$ cat src/rtl/poly_sample_mixer.sv
// Polyphonic sample mixer.
// Once per codec frame it requests a sample from every voice and collects the
// samples from the active voices. It sums them one voice per cycle, then
// attenuates and saturates the sum. The result waits in a pending buffer until
// the next frame edge commits it to sample_out.
//
// Voice handshake: voice_ready[i] is a one-cycle valid for lane i of
// voice_samples. There is no back-pressure. Only the first ready from an
// active voice in a frame is taken. Any later ready, and any ready from an
// inactive voice, is dropped.
module poly_sample_mixer #(
    parameter int NUM_VOICES   = 4,
    parameter int SAMPLE_WIDTH = 16,
    parameter int TIMEOUT      = 255
) (
    input  logic                               clk,
    input  logic                               reset,
    input  logic                               new_frame,
    input  logic [NUM_VOICES-1:0]              voice_active,
    input  logic [NUM_VOICES*SAMPLE_WIDTH-1:0] voice_samples,
    input  logic [NUM_VOICES-1:0]              voice_ready,
    input  logic [1:0]                         attenuation,
    output logic                               generate_next_sample,
    output logic                               mix_ready,
    output logic [SAMPLE_WIDTH-1:0]            sample_out,
    output logic                               overrun,
    output logic                               timeout_flag,
    output logic                               clip_flag
);

    localparam int AW = SAMPLE_WIDTH + $clog2(NUM_VOICES) + 1;
    localparam int IW = (NUM_VOICES > 1) ? $clog2(NUM_VOICES) : 1;

    localparam logic signed [AW-1:0] SAT_MAX =
        {{(AW-SAMPLE_WIDTH+1){1'b0}}, {(SAMPLE_WIDTH-1){1'b1}}};
    localparam logic signed [AW-1:0] SAT_MIN =
        {{(AW-SAMPLE_WIDTH+1){1'b1}}, {(SAMPLE_WIDTH-1){1'b0}}};

    localparam logic [1:0] S_IDLE    = 2'd0;
    localparam logic [1:0] S_COLLECT = 2'd1;
    localparam logic [1:0] S_SUM     = 2'd2;
    localparam logic [1:0] S_FINISH  = 2'd3;

    logic [1:0]              state;
    logic                    new_frame_q;
    logic                    frame_edge;
    logic [NUM_VOICES-1:0]   active_mask;
    logic [NUM_VOICES-1:0]   got;
    logic [NUM_VOICES-1:0]   take;
    logic [NUM_VOICES-1:0]   got_next;
    logic                    all_got;
    logic [7:0]              tcount;
    logic [7:0]              tcount_next;
    logic                    timed_out;
    logic [IW-1:0]           idx;
    logic signed [AW-1:0]    acc;
    logic signed [AW-1:0]    slot_ext;
    logic signed [AW-1:0]    shifted;
    logic [SAMPLE_WIDTH-1:0] sat_val;
    logic                    sat_clip;
    logic [SAMPLE_WIDTH-1:0] pending;
    logic [SAMPLE_WIDTH-1:0] slot [NUM_VOICES];

    // Decode the frame edge and decide what the collect stage does this cycle.
    always_comb begin
        frame_edge  = new_frame & ~new_frame_q;
        take        = voice_ready & active_mask & ~got;
        got_next    = got | take;
        all_got     = ((got_next & active_mask) == active_mask);
        tcount_next = tcount + 8'd1;
        timed_out   = (tcount_next == 8'(TIMEOUT));
        slot_ext    = {{(AW-SAMPLE_WIDTH){slot[idx][SAMPLE_WIDTH-1]}}, slot[idx]};
    end

    // Attenuate the finished sum and clamp it to the output range.
    always_comb begin
        shifted  = acc >>> attenuation;
        sat_clip = 1'b0;
        sat_val  = shifted[SAMPLE_WIDTH-1:0];
        if (shifted > SAT_MAX) begin
            sat_val  = SAT_MAX[SAMPLE_WIDTH-1:0];
            sat_clip = 1'b1;
        end else if (shifted < SAT_MIN) begin
            sat_val  = SAT_MIN[SAMPLE_WIDTH-1:0];
            sat_clip = 1'b1;
        end
    end

    // Frame sequencing: a frame edge always restarts collection, whatever the state.
    always_ff @(posedge clk) begin
        if (reset) begin
            state                <= S_IDLE;
            new_frame_q          <= 1'b0;
            active_mask          <= '0;
            got                  <= '0;
            tcount               <= '0;
            idx                  <= '0;
            acc                  <= '0;
            pending              <= '0;
            sample_out           <= '0;
            generate_next_sample <= 1'b0;
            mix_ready            <= 1'b0;
            overrun              <= 1'b0;
            timeout_flag         <= 1'b0;
            clip_flag            <= 1'b0;
            for (int i = 0; i < NUM_VOICES; i++) slot[i] <= '0;
        end else begin
            new_frame_q          <= new_frame;
            generate_next_sample <= frame_edge;
            mix_ready            <= 1'b0;
            if (frame_edge) begin
                // Any mix still in flight is dropped, and the old pending value is repeated.
                if (state != S_IDLE) overrun <= 1'b1;
                sample_out  <= pending;
                active_mask <= voice_active;
                got         <= '0;
                tcount      <= '0;
                acc         <= '0;
                idx         <= '0;
                state       <= (voice_active == '0) ? S_SUM : S_COLLECT;
            end else begin
                case (state)
                    S_COLLECT: begin
                        for (int i = 0; i < NUM_VOICES; i++)
                            if (take[i]) slot[i] <= voice_samples[i*SAMPLE_WIDTH +: SAMPLE_WIDTH];
                        got    <= got_next;
                        tcount <= tcount_next;
                        if (all_got) begin
                            state <= S_SUM;
                            acc   <= '0;
                            idx   <= '0;
                        end else if (timed_out) begin
                            // A late voice contributes silence rather than a stale sample.
                            for (int i = 0; i < NUM_VOICES; i++)
                                if (active_mask[i] && !got_next[i]) slot[i] <= '0;
                            timeout_flag <= 1'b1;
                            state        <= S_SUM;
                            acc          <= '0;
                            idx          <= '0;
                        end
                    end
                    S_SUM: begin
                        if (active_mask[idx]) acc <= acc + slot_ext;
                        if (idx == IW'(NUM_VOICES-1)) state <= S_FINISH;
                        else idx <= idx + IW'(1);
                    end
                    S_FINISH: begin
                        pending   <= sat_val;
                        mix_ready <= 1'b1;
                        if (sat_clip) clip_flag <= 1'b1;
                        state     <= S_IDLE;
                    end
                    default: state <= S_IDLE;
                endcase
            end
        end
    end

endmodule

$ cat config.mk
export PLATFORM = asap7
export DESIGN_NAME = poly_sample_mixer
export DESIGN_NICKNAME = d
export VERILOG_FILES = /design/src/rtl/poly_sample_mixer.sv
export SDC_FILE = /design/constraint.sdc
export NUM_CORES = 1
export LEC_CHECK = 0
export ABC_AREA = 1
export BUFFER_PORTS_ARGS = -buffer_cell BUFx3_ASAP7_75t_R
export CORE_MARGIN = 1.5
export CORE_UTILIZATION = 55
export CORNER = WC
export CTS_BUF_LIST = BUFx8_ASAP7_75t_R
export DETAILED_ROUTE_END_ITERATION = 8
export HOLD_SLACK_MARGIN = 5.0
export PLACE_DENSITY = 0.79
export SETUP_SLACK_MARGIN = 10.0
export SLEW_MARGIN = 0
export SYNTH_ARGS = -nofsm -noshare
export SYNTH_HDL_FRONTEND = slang
export SYNTH_SLANG_ARGS = --single-unit
$ cat constraint.sdc
# times in ps, capacitances in fF
create_clock -name clk -period 610 [get_ports clk]
set_input_delay 122 -clock clk [delete_from_list [all_inputs] [get_ports clk]]
set_output_delay 122 -clock clk [all_outputs]
set_load 5 [all_outputs]
# [Word-level counts from Yosys, hierarchy flattened]
# Memories as Yosys holds them, arrays and structs flattened. A register that Yosys moved wholly into a read port is not among the register bits.
# Cells that the tools add are included.
[totals] ff_bits=77 wordCells=150 memories=1 mem_bits_rw=64 output_inout_bits=21 in_bits=77
[classes] bitwise_logic=17 shifts=1 n_mux=81 eq_ne=11 n_reduce_logical=19 addsub=3 order_cmp=3
[memory_table] name="slot" depth=4 word_bits=16 read_ports=1 rd_ports_with_merged_regs=1 wr=4 line_no="62" source="logic [SAMPLE_WIDTH-1:0] slot [NUM_VOICES];"
[ops] operator="16-bit two-way mux" n=10
[ops] operator="19-bit two-way mux" n=3
[ops] operator="1-bit two-way mux" n=54
[ops] operator="19-bit one-hot mux with 2 select lines" n=1
[ops] operator="2-bit two-way mux" n=10
[ops] operator="19-bit by 16-bit adder with 19-bit output" n=1
[ops] operator="19-bit by 16-bit greater-than comparator with 1-bit output, second input constant" n=1
[ops] operator="19-bit by 16-bit < comparator with 1-bit output, second input constant" n=1
[ops] operator="19-bit by 2-bit >>> shifter with 19-bit output" n=1
[ops] operator="4-bit AND" n=3
[ops] operator="3-bit AND reduction" n=3
[ops] operator="8-bit by 1-bit adder with 8-bit output, second input constant" n=1
[ops] operator="8-bit equality test, second input constant" n=1
[ops] operator="1-bit OR" n=8
[ops] operator="2-bit one-hot mux with 2 select lines" n=2
[ops] operator="2-bit equality test, second input constant" n=3
[ops] operator="3-bit inequality test, second input constant" n=2
[ops] operator="2-bit AND reduction" n=3
[ops] operator="4-bit equality test" n=1
[ops] operator="1-bit logical AND" n=4
[ops] operator="1-bit logical NOT" n=4
[ops] operator="4-bit logical NOT" n=1
[ops] operator="2-bit inequality test, second input constant" n=2
[ops] operator="4-bit inequality test, second input constant" n=1
[ops] operator="11 further kinds" n=14

# [Longest topological paths before layout]
# Gate-level depths: netlist of the first run.
[depth] ltp_word=13 ltp_mapped=16 mapped_depth_nobuf=15

# [Worst setup path before layout of the first run]
# No wires, ideal clock.
[synth_timing] path_kind="flip-flop to flip-flop" from="register with a tool-made name" to="register acc[18]" slack_ps=24.0 period_less_slack_ps=586.0 path_stages_with_launch=15 required_time_ps=580.1 arrival_ps=556.2 n_path_buf=1 setup_time_ps=29.9 cell_sequence="DFFHQNx1 INVx2 BUFx2 OAI21x1 NAND2x1 FAx1 INVx1 NAND3x1 OAI21x1 AOI21x1 OAI21x1 AOI21x1 AOI21x1 NAND2x1 AOI21x1"
[synth_lines] item="to (signal assigned)" line_no="143" source="if (active_mask[idx]) acc <= acc + slot_ext;"
[synth_lines] item="to (decl)" line_no="56" source="logic signed [AW-1:0] acc;"

==> impl_metrics.yaml, run 1 <==
cts:
  cts_root_buf: "BUFx8"
  clkTransAtPathRegs_ps: 28
  htree_levels: 4
  cts_sinks: 143
  cts.path.max_buffers: 2
  numCtsBuffers: 17
  clk_latency_ps: 93
  cts_tree: "done"
power_and_ir_drop:
  power_frac_seq_pct: 49.5
  p_switching_uw: 124
  power_density_nw_per_um2: 3000
  power_uw: 453
  p_leak_nw: 2050
  intPower_uw: 327
  pwr-share-comb_pct: 9.5
  power_frac_clock_pct: 41.0
  switching_share_pct: 27.4
  vdd_drop_max_mv: 1.45
timing:
  finalSetupViolCount: 0
  finalMaxSlewViolations: 0
  relSlewSlack_pct: 23.7
  hold_viol: 0
  finClkSkew_ps: 7.72
  clock.fmax_mhz: 1680
  finalCriticalPeriod_ps: 596
  rsz0062_at_grt: "yes"
  worstMarginPinSlew_ps: 244
  fin_crit_sh_pct: 97.8
layout:
  syn_to_final_growth_pct: 11.8
  mostFrequentLayoutCell: "INVx1"
  num-fill-cells: 1301
  final_cell_mix: "202 x INVx1, 141 x DFFHQNx1, 139 x NAND2x1"
  final_cells: 1392
  fin_nets: 1343
  drive_gt1_share_pct: 23.9
  diodes: 0
grt:
  grt_overflow: 0
  grt_pass1_wl_um: 4270
  grt_max_degree: 43
  grt_pass1_vias: 9101
  grt.total_usage_pct: 9.36
logic_synthesis:
  yosys_warnings: 1
  synthCells: 1179
  syn_nets: 1257
  yosysSeqAreaShare_pct: 30.9
  syn-cell-area_sq_um: 135
  synth_area_per_cell_sq_um: 0.115
  synth_cell_types: 36
  ys_ff_latch: 143
detailed_routing:
  route.antenna.remaining_nets: 0
  wirelength_um: 2700
  vias: 9743
  via_per_inst: 7.00
  drc_errors: 0
  firstDrtPassIters: 2
  wl_per_cell_um: 1.94
  drt_iter0_markers: 194
worst_setup_path:
  critPathLaunchType: "flip-flop"
  path_cells: "INVx5, BUFx6f, BUFx2, NAND2x2, AO21x1, AOI21x1, NOR2x1, NAND2x1, NOR2x1, AND2x2, INVx1, OAI21x1, AOI21x1, NAND2x1, AOI21x1"
  criticalPathCategory: "reg2reg"
  path_delay_family: "simple AND/OR/NAND/NOR gates"
  crit_top_cell: "AOI21x1"
  crit_path_max_incr_delay_ps: 134
  reg2reg_setup_slack_ps: 14
  crit_slowest_cell: "DFFHQNx3"
  end_kind: "flip-flop"
  path_buf_inv: 4
  cp.arrival_ps: 663
  required_ps: 677
  critPathMaxFanout: 7
floorplanning:
  rows: 57
  die_area_sq_um: 349
  core_area_sq_um: 241
  ioPinCount: 98
  die_h_um: 18.7
  initial_utilization_pct: 56.1
  die_width_um: 18.7
placed_design:
  post-place-cells: 1343
  place_congestion: 0.582
  dpl.hpwl_um: 2150
  portBuffers: 97
min_path:
  hold_class: "in2reg"
run:
  maxCapViolCount: 0
run_status:
  status: "completed"
-- power by group through the flow --
stage / registers, mW / clock network, mW / logic (mW)
after floorplan: 0.232 / 0 / 0.0305
after global placement: 0.232 / 0 / 0.0418
after CTS: 0.224 / 0.187 / 0.0425
final: 0.224 / 0.186 / 0.0430
after global routing: 0.224 / 0.194 / 0.0450
after detailed placement: 0.232 / 0 / 0.0420
-- registers in the layout (all words and copies together), names as in the netlist, 2 cells and up, named ones only --
signal       flops
slot            64
acc             19
pending         16
sample_out      16
tcount           8
active_mask      4
got              4
idx              2
state            2
-- synth_stat cells --
master	count	area share (%)
OR5x1	2	0.17
AND2x2	53	3.4
XNOR2x2	2	0.24
INVx4	1	0.065
AO32x1	20	1.7
NAND3x1	17	2.0
OA211x2	6	0.52
AND5x1	1	0.086
MAJx2	1	0.097
NAND2x2	1	0.11
OR4x1	1	0.076
OAI21x1	90	7.8
AND3x1	20	1.3
OA21x2	29	2.2
OAI22x1	16	1.7
BUFx4f	1	0.086
BUFx2	74	4.0
NAND2x1	141	9.1
INVx2	1	0.043
NOR2x2	1	0.11
OR2x2	10	0.65
AOI221x1	15	2.3
OR3x1	23	1.5
NOR2x1	115	7.4
INVx1	202	6.5
DFFHQNx1	143	31
AO22x1	16	1.6
NOR3x1	1	0.12
BUFx6f	3	0.32
AO21x1	64	4.1
AOI211x1	1	0.13
AOI21x1	89	7.7
BUFx3	6	0.39
FAx1	1	0.15
AND4x1	1	0.076
XOR2x2	11	1.3
-- worst paths after layout --
check                          from          end  depth (start not counted)
setup / recovery          flip-flop      acc[17]                         15
hold / removal    voice_samples[32]   slot[2][0]                          3
setup reg to reg          flip-flop      acc[17]                         15
hold reg to reg         slot[2][13]  slot[2][13]                          1
-- per-layer routing --
metal / vias up / track usage (%) / wire [um]
M6: 0 / 0 / 0
M3: 445 / 20.3 / 1410
M7: - / 0 / 0
M2: 5262 / 20.4 / 1020
M1: 3960 / - / -
M5: 0 / 2.10 / 70
M4: 76 / 2.41 / 205
-- cell type report --
type	instances	area, sq um	share of cell area [%]
clock inverter	15	2.41	1.59
timing repair buffer	151	13.4	8.85
tap	114	3.32	2.20
clock buffer	17	2.97	1.97
sequential	143	41.7	27.6
multi-input combinational	748	78.2	51.8
inverter	204	9.01	5.97
-- worst register-to-register path, delay by kind of cell (launching register included) --
kind                   cells  stage delay, ps
flip-flops                 1             134
AND/OR/NAND/NOR            6             194
AO/OA/AOI/OAI              5             135
buffers and inverters      4             110
-- cells by family (layout without fill, tap and decap cells) --
kind of cell,count (synthesis),count (layout),synth area share [%]
buf+inv,288,387,11.4
xor+xnor,13,13,1.54
simple gates,387,387,26.2
fa+ha+maj,2,2,0.248
compound gates,346,346,29.7
flops,143,143,30.9
-- metrics by stage --
step                util [%]  setup TNS [ps]  area (sq um)  worst slack [ps]  hold WS, ps
finish                  62.7               0           151              13.5         52.6
global route            62.7           -7.47           151             -3.11         49.4
CTS                     62.0               0           149              10.1         51.5
detailed placement      59.6          -0.121           144            -0.121         77.3
global placement        59.6               0           144              8.45         77.6
floorplan                  -               0           135              24.0         75.1
-- what timing repair did --
item	in CTS	in global routing
setup buffers	5	12
hold buffers	0	0
gates resized for setup	5	14
pin swaps	1	15
endpoints found under the setup margin	7	11
Power figures use the tool's default switching activity.
==> inputs of run 2 (changes only) <==
--- a/config.mk
+++ b/config.mk
@@ -5,7 +5,7 @@
 export SDC_FILE = /design/constraint.sdc
 export NUM_CORES = 1
 export LEC_CHECK = 0
-export ABC_AREA = 1
+export ABC_AREA = 0
 export BUFFER_PORTS_ARGS = -buffer_cell BUFx3_ASAP7_75t_R
 export CORE_MARGIN = 1.5
 export CORE_UTILIZATION = 55
@@ -13,7 +13,7 @@
 export CTS_BUF_LIST = BUFx8_ASAP7_75t_R
 export DETAILED_ROUTE_END_ITERATION = 8
 export HOLD_SLACK_MARGIN = 5.0
-export PLACE_DENSITY = 0.79
+export PLACE_DENSITY = 0.8
 export SETUP_SLACK_MARGIN = 10.0
 export SLEW_MARGIN = 0
 export SYNTH_ARGS = -nofsm -noshare
==> impl_metrics.yaml, run 2 <==
detailed_routing:
  wirelength_um: 2400
  drt-m2-wl_um: 962
  drc_errors: 0
  wl_per_cell_um: 1.93
  via_per_inst: 7.13
  firstDrtPassIters: 4
  dr_wl_m3_um: 1150
  dr_wl_m4_um: 225
  route.antenna.remaining_nets: 0
  drt_iter0_markers: 195
  vias: 8857
layout:
  largest_reg_flops: 64
  largestRegisters: "slot x64, acc x19"
  fin_nets: 1199
  mostFrequentLayoutCell: "INVx1"
  diodes: 0
  final_cell_mix: "145 x INVx1, 142 x DFFHQNx1, 112 x BUFx3"
  final_cells: 1242
  utilization_pct: 64.7
  largest-register: "slot"
  drive_gt1_share_pct: 40.6
  syn_to_final_growth_pct: 14.5
  finalInstanceArea_sq_um: 141
grt:
  grt_max_degree: 38
  grt_pass1_wl_um: 3840
  grt_pass1_vias: 8188
  grt.total_usage_pct: 8.92
  grt_overflow: 0
run_status:
  violations: "negative setup slack"
  status: "finished with violations"
timing:
  setup_ws_ps: -54.4
  relSlewSlack_pct: 36.2
  fin_crit_sh_pct: 109
  rsz0062_at_grt: "yes"
  setup-tns-final_ps: -366
  finClkSkew_ps: 7.11
  finalCriticalPeriod_ps: 664
  clock.fmax_mhz: 1510
  finalMaxSlewViolations: 0
  finalSetupViolCount: 12
  worstMarginPinSlew_ps: 204
  hold_viol: 0
logic_synthesis:
  syn-cell-area_sq_um: 123
  syn_nets: 1081
  synth_top_area_share_pct: 34.0
  synthCells: 1003
  ys_top_cells_by_count: "144 x INVx1, 143 x DFFHQNx1, 81 x BUFx2"
  yosys_warnings: 1
  synth_ff_type: "DFFHQNx1"
  synth_cell_types: 40
  synth_largest_area_cell: "DFFHQNx1"
  synth_area_per_cell_sq_um: 0.122
  yosysMostFrequentCell: "INVx1"
  postSynth.asyncResetShare_pct: 0
  ys_top_cells_by_area: "DFFHQNx1 34%, NAND2x1 5.4%, AO21x1 5.3%"
  synth-compound-area-share_pct: 29.0
  ys_ff_latch: 143
  synthSimpleGateAreaFrac_pct: 21.6
  synth_comb_area_leader: "compound AO/OA/AOI/OAI gates"
  synth-xor-area-share_pct: 3.53
  yosysSeqAreaShare_pct: 34.0
  synthAdderAreaFrac_pct: 1.02
power_and_ir_drop:
  vdd_drop_max_mv: 1.51
  p_leak_nw: 2010
  power_density_nw_per_um2: 3210
cts:
  clk_latency_ps: 92
  htree_levels: 4
  cts_sinks: 143
  cts_hold_buf: 0
  clkTransAtPathRegs_ps: 27
  cts_tree: "done"
  cts_root_buf: "BUFx8"
  numCtsBuffers: 17
  cts.path.max_buffers: 2
worst_setup_path:
  crit_slowest_cell: "DFFHQNx2"
  crit_top_cell: "OA21x2"
  critPathLaunchType: "flip-flop"
  criticalPathCategory: "reg2reg"
  path_buf_inv: 2
  path_cells: "BUFx6f, NAND2x1, OA211x2, OA21x2, FAx1, AND3x1, AOI221x1, NAND3x1, AOI211x1, BUFx3, AO31x2, AO21x1, OA21x2, OR3x1"
  critPathMaxFanout: 5
  cp.arrival_ps: 748
  path_delay_family: "compound AO/OA/AOI/OAI gates"
  required_ps: 694
  crit_path_max_incr_delay_ps: 89
  end_kind: "flip-flop"
floorplanning:
  ioPinCount: 98
  initial_utilization_pct: 56.5
  die_h_um: 17.9
  core_area_sq_um: 217
  rows: 54
  die_width_um: 17.9
  die_area_sq_um: 322
placed_design:
  dpl_worst_slack_ps: -75.8
  place_congestion: 0.542
  dpl.hpwl_um: 1850
  dpl-instance-area_sq_um: 134
  portBuffers: 97
  post-place-cells: 1205
run:
  maxCapViolCount: 0
min_path:
  hold_class: "in2reg"
==> run 2: metal layers <==
metal  share of wire, %  track usage (%)
M7                    0                0
M6                    0                0
M5                  2.3             2.13
M4                  9.4             2.89
M3                   48             18.0
M2                   40             20.3
==> run 2: through the flow <==
step | power, mW | hold slack (ps)
2_1_floorplan | 0.258 | 75.3
3_3_place_gp | 0.269 | 77.4
3_5_place_dp | 0.269 | 77.7
4_1_cts | 0.452 | 56.0
5_1_grt | 0.462 | 52.9
6_report | 0.451 | 56.6
==> run 2: timing repair <==
action | CTS | global route
pin swaps | 4 | 0
setup buffers | 4 | 1
gates cloned | 0 | 0
gates resized for setup | 13 | 1
endpoints found under the setup margin | 13 | 13
==> run 2: area by class of cell <==
class | count | area (sq um)
Multi-Input combinational cell | 624 | 67.7
Inverter | 146 | 6.47
Sequential cell | 143 | 41.7
Fill cell | 1083 | 76.8
Clock inverter | 12 | 2.06
Timing Repair Buffer | 189 | 15.9
Tap cell | 108 | 3.15
Clock buffer | 20 | 3.50
==> run 2: final timing paths <==
kind | from | endpoint | slack, ps | depth (start not counted)
min | reset | clip_flag | 57 | 2
max reg2reg | flip-flop | acc[16] | -54 | 14
max | flip-flop | acc[16] | -54 | 14
min reg2reg | pending[7] | sample_out[7] | 76 | 1
==> run 2: power breakdown <==
part | switching [mW] | total (mW) | internal, mW
clock | 0.0929 | 0.189 | 0.0965
sequential | 0.00165 | 0.223 | 0.221
combinational | 0.0183 | 0.0384 | 0.0186
total | 0.113 | 0.451 | 0.336
==> run 2: kinds of logic after synthesis <==
| group | count (synthesis) |
|---|---|
| simple gates | 291 |
| buf+inv | 236 |
| fa+ha+maj | 9 |
| xor+xnor | 27 |
| compound gates | 297 |
| flops | 143 |
==> inputs of run 3 (changes only) <==
--- a/config.mk
+++ b/config.mk
@@ -7,7 +7,6 @@
 export LEC_CHECK = 0
 export ABC_AREA = 0
 export BUFFER_PORTS_ARGS = -buffer_cell BUFx3_ASAP7_75t_R
-export CORE_MARGIN = 1.5
 export CORE_UTILIZATION = 55
 export CORNER = WC
 export CTS_BUF_LIST = BUFx8_ASAP7_75t_R
==> constraint.sdc (replaced) <==
# times in ps, capacitances in fF
create_clock -name clk -period 610 [get_ports clk]
set_input_delay 61 -clock clk [delete_from_list [all_inputs] [get_ports clk]]
set_output_delay 61 -clock clk [all_outputs]
set_load 5 [all_outputs]
==> impl_metrics.yaml, run 3 (synthesis gave the netlist of run 2 again) <==
layout:
  drive_gt1_share_pct: 43.2
  largest-register: "slot"
  num-fill-cells: 1042
  fin_nets: 1249
  diodes: 0
  largest_reg_flops: 64
  largestRegisters: "slot x64, acc x19"
  final_cell_mix: "144 x INVx1, 142 x DFFHQNx1, 118 x BUFx2"
  syn_to_final_growth_pct: 18.5
  mostFrequentLayoutCell: "INVx1"
grt:
  grt_pass1_vias: 8631
  grt_max_degree: 38
  grt_pass1_wl_um: 3990
  grt_overflow: 0
  grt.total_usage_pct: 10.5
run_status:
  violations: "negative setup slack"
  status: "finished with violations"
cts:
  htree_levels: 4
  numCtsBuffers: 17
  cts_root_buf: "BUFx8"
  clk_latency_ps: 98
  cts.path.max_buffers: 2
  clkTransAtPathRegs_ps: 29
  cts_sinks: 143
  cts_tree: "done"
timing:
  hold_ws_ps: 16.9
  relSlewSlack_pct: 36.6
  hold_viol: 0
  setup_ws_ps: -66.0
  fin_crit_sh_pct: 111
  finalMaxSlewViolations: 0
  rsz0062_at_grt: "yes"
  finalCriticalPeriod_ps: 676
  clock.fmax_mhz: 1480
  finalSetupViolCount: 13
  finClkSkew_ps: 12.2
  worstMarginPinSlew_ps: 203
worst_setup_path:
  crit_slowest_cell: "DFFHQNx2"
  crit_top_cell: "OA21x2"
  reg2reg_setup_slack_ps: -66
  critPathLaunchType: "flip-flop"
  cp.arrival_ps: 761
  end_kind: "flip-flop"
  path_buf_inv: 2
  r2r_cells: 14
  path_delay_family: "compound AO/OA/AOI/OAI gates"
  required_ps: 695
  path_cells: "BUFx6f, NAND2x1, OA211x2, OA21x2, FAx1, AND3x1, AOI221x1, NAND3x1, AOI211x1, BUFx3, AO31x2, AO21x1, OA21x2, OR3x1"
  criticalPathCategory: "reg2reg"
  crit_path_max_incr_delay_ps: 93
  r2r_end: "acc[16]"
  critPathMaxFanout: 5
placed_design:
  dpl.hpwl_um: 1820
  portBuffers: 97
  dpl_worst_slack_ps: -67.5
  place_congestion: 0.562
min_path:
  holdPathEnd: "slot[3][0]"
  holdCritStartpoint: "voice_samples[48]"
  min_path_cells: 3
  hold_class: "in2reg"
floorplanning:
  core_area_sq_um: 221
  die_area_sq_um: 287
  die_width_um: 16.9
  die_h_um: 16.9
  ioPinCount: 98
  initial_utilization_pct: 55.5
  rows: 55
detailed_routing:
  via_per_inst: 7.08
  firstDrtPassIters: 4
  dr_wl_m3_um: 1240
  wirelength_um: 2470
  drc_errors: 0
  route.antenna.remaining_nets: 0
  drt_iter0_markers: 214
  wl_per_cell_um: 1.91
  dr_wl_m4_um: 220
  vias: 9165
  drt-m2-wl_um: 965
power_and_ir_drop:
  vdd_drop_max_mv: 1.73
  p_leak_nw: 2090
  power_uw: 457
  power_density_nw_per_um2: 3140
run:
  maxCapViolCount: 0
==> run 3: worst max-delay path by stage <==
stage,startpoint,endpoint,slack (ps),cells after the start
6_report,flip-flop,acc[16],-66,14
5_1_grt,flip-flop,acc[16],-79,14
4_1_cts,flip-flop,acc[16],-51,14
3_5_place_dp,flip-flop,acc[16],-67,12
3_3_place_gp,flip-flop,acc[18],-58,12
2_1_floorplan,flip-flop,acc[12],-90,14
==> run 3: area by class of cell <==
type,count,area (sq um),area share [%]
multi-input cells,624,67.8,46.6
flip-flops and latches,143,41.7,28.7
repair buffers,238,19.9,13.7
inverters,146,6.46,4.44
clock inverters,15,3.47,2.38
well taps,110,3.21,2.20
clock buffers,17,2.97,2.04
repair inverters,1,0.0583,0.0401
==> run 3: timing repair <==
item / in CTS / in global routing
hold endpoints to repair: 41 / 0
setup buffers: 5 / 4
gates resized for setup: 17 / 5
gates cloned: 1 / 1
pin swaps: 4 / 9
hold buffers: 41 / 0
setup endpoints to repair: 13 / 13
==> run 3: routing by layer <==
layer / GRT usage (%) / vias to the layer above / share of wire, %
M1: - / 3737 / -
M2: 23.9 / 4885 / 39
M3: 21.9 / 478 / 50
M4: 3.04 / 65 / 8.9
M5: 2.11 / 0 / 1.9
M6: 0 / 0 / 0
M7: 0 / - / 0
==> run 3: through the flow <==
step / instance area (sq um) / setup TNS (ps) / util (%) / cells
detailed placement: 134 / -571 / 60.7 / 1210
floorplan: 123 / -353 / - / 1003
global placement: 134 / -493 / 60.7 / 1210
global route: 146 / -619 / 65.8 / 1294
CTS: 145 / -324 / 65.5 / 1289
finish: 146 / -450 / 65.8 / 1294
==> run 3: report_power, final <==
group          total [mW]  internal, mW  switching [mW]
registers           0.223         0.221         0.00169
logic              0.0421        0.0212          0.0193
clock network       0.191        0.0884           0.103
total               0.457         0.331           0.124
==> run 3: worst reg2reg max path, stage delays in order, from the launching register on <==
cell and delay, ps:
DFFHQNx2 93, BUFx6f 36, NAND2x1 14, OA211x2 58, OA21x2 44, FAx1 47, AND3x1 50, AOI221x1 34
NAND3x1 37, AOI211x1 56, BUFx3 49, AO31x2 35, AO21x1 39, OA21x2 30, OR3x1 41
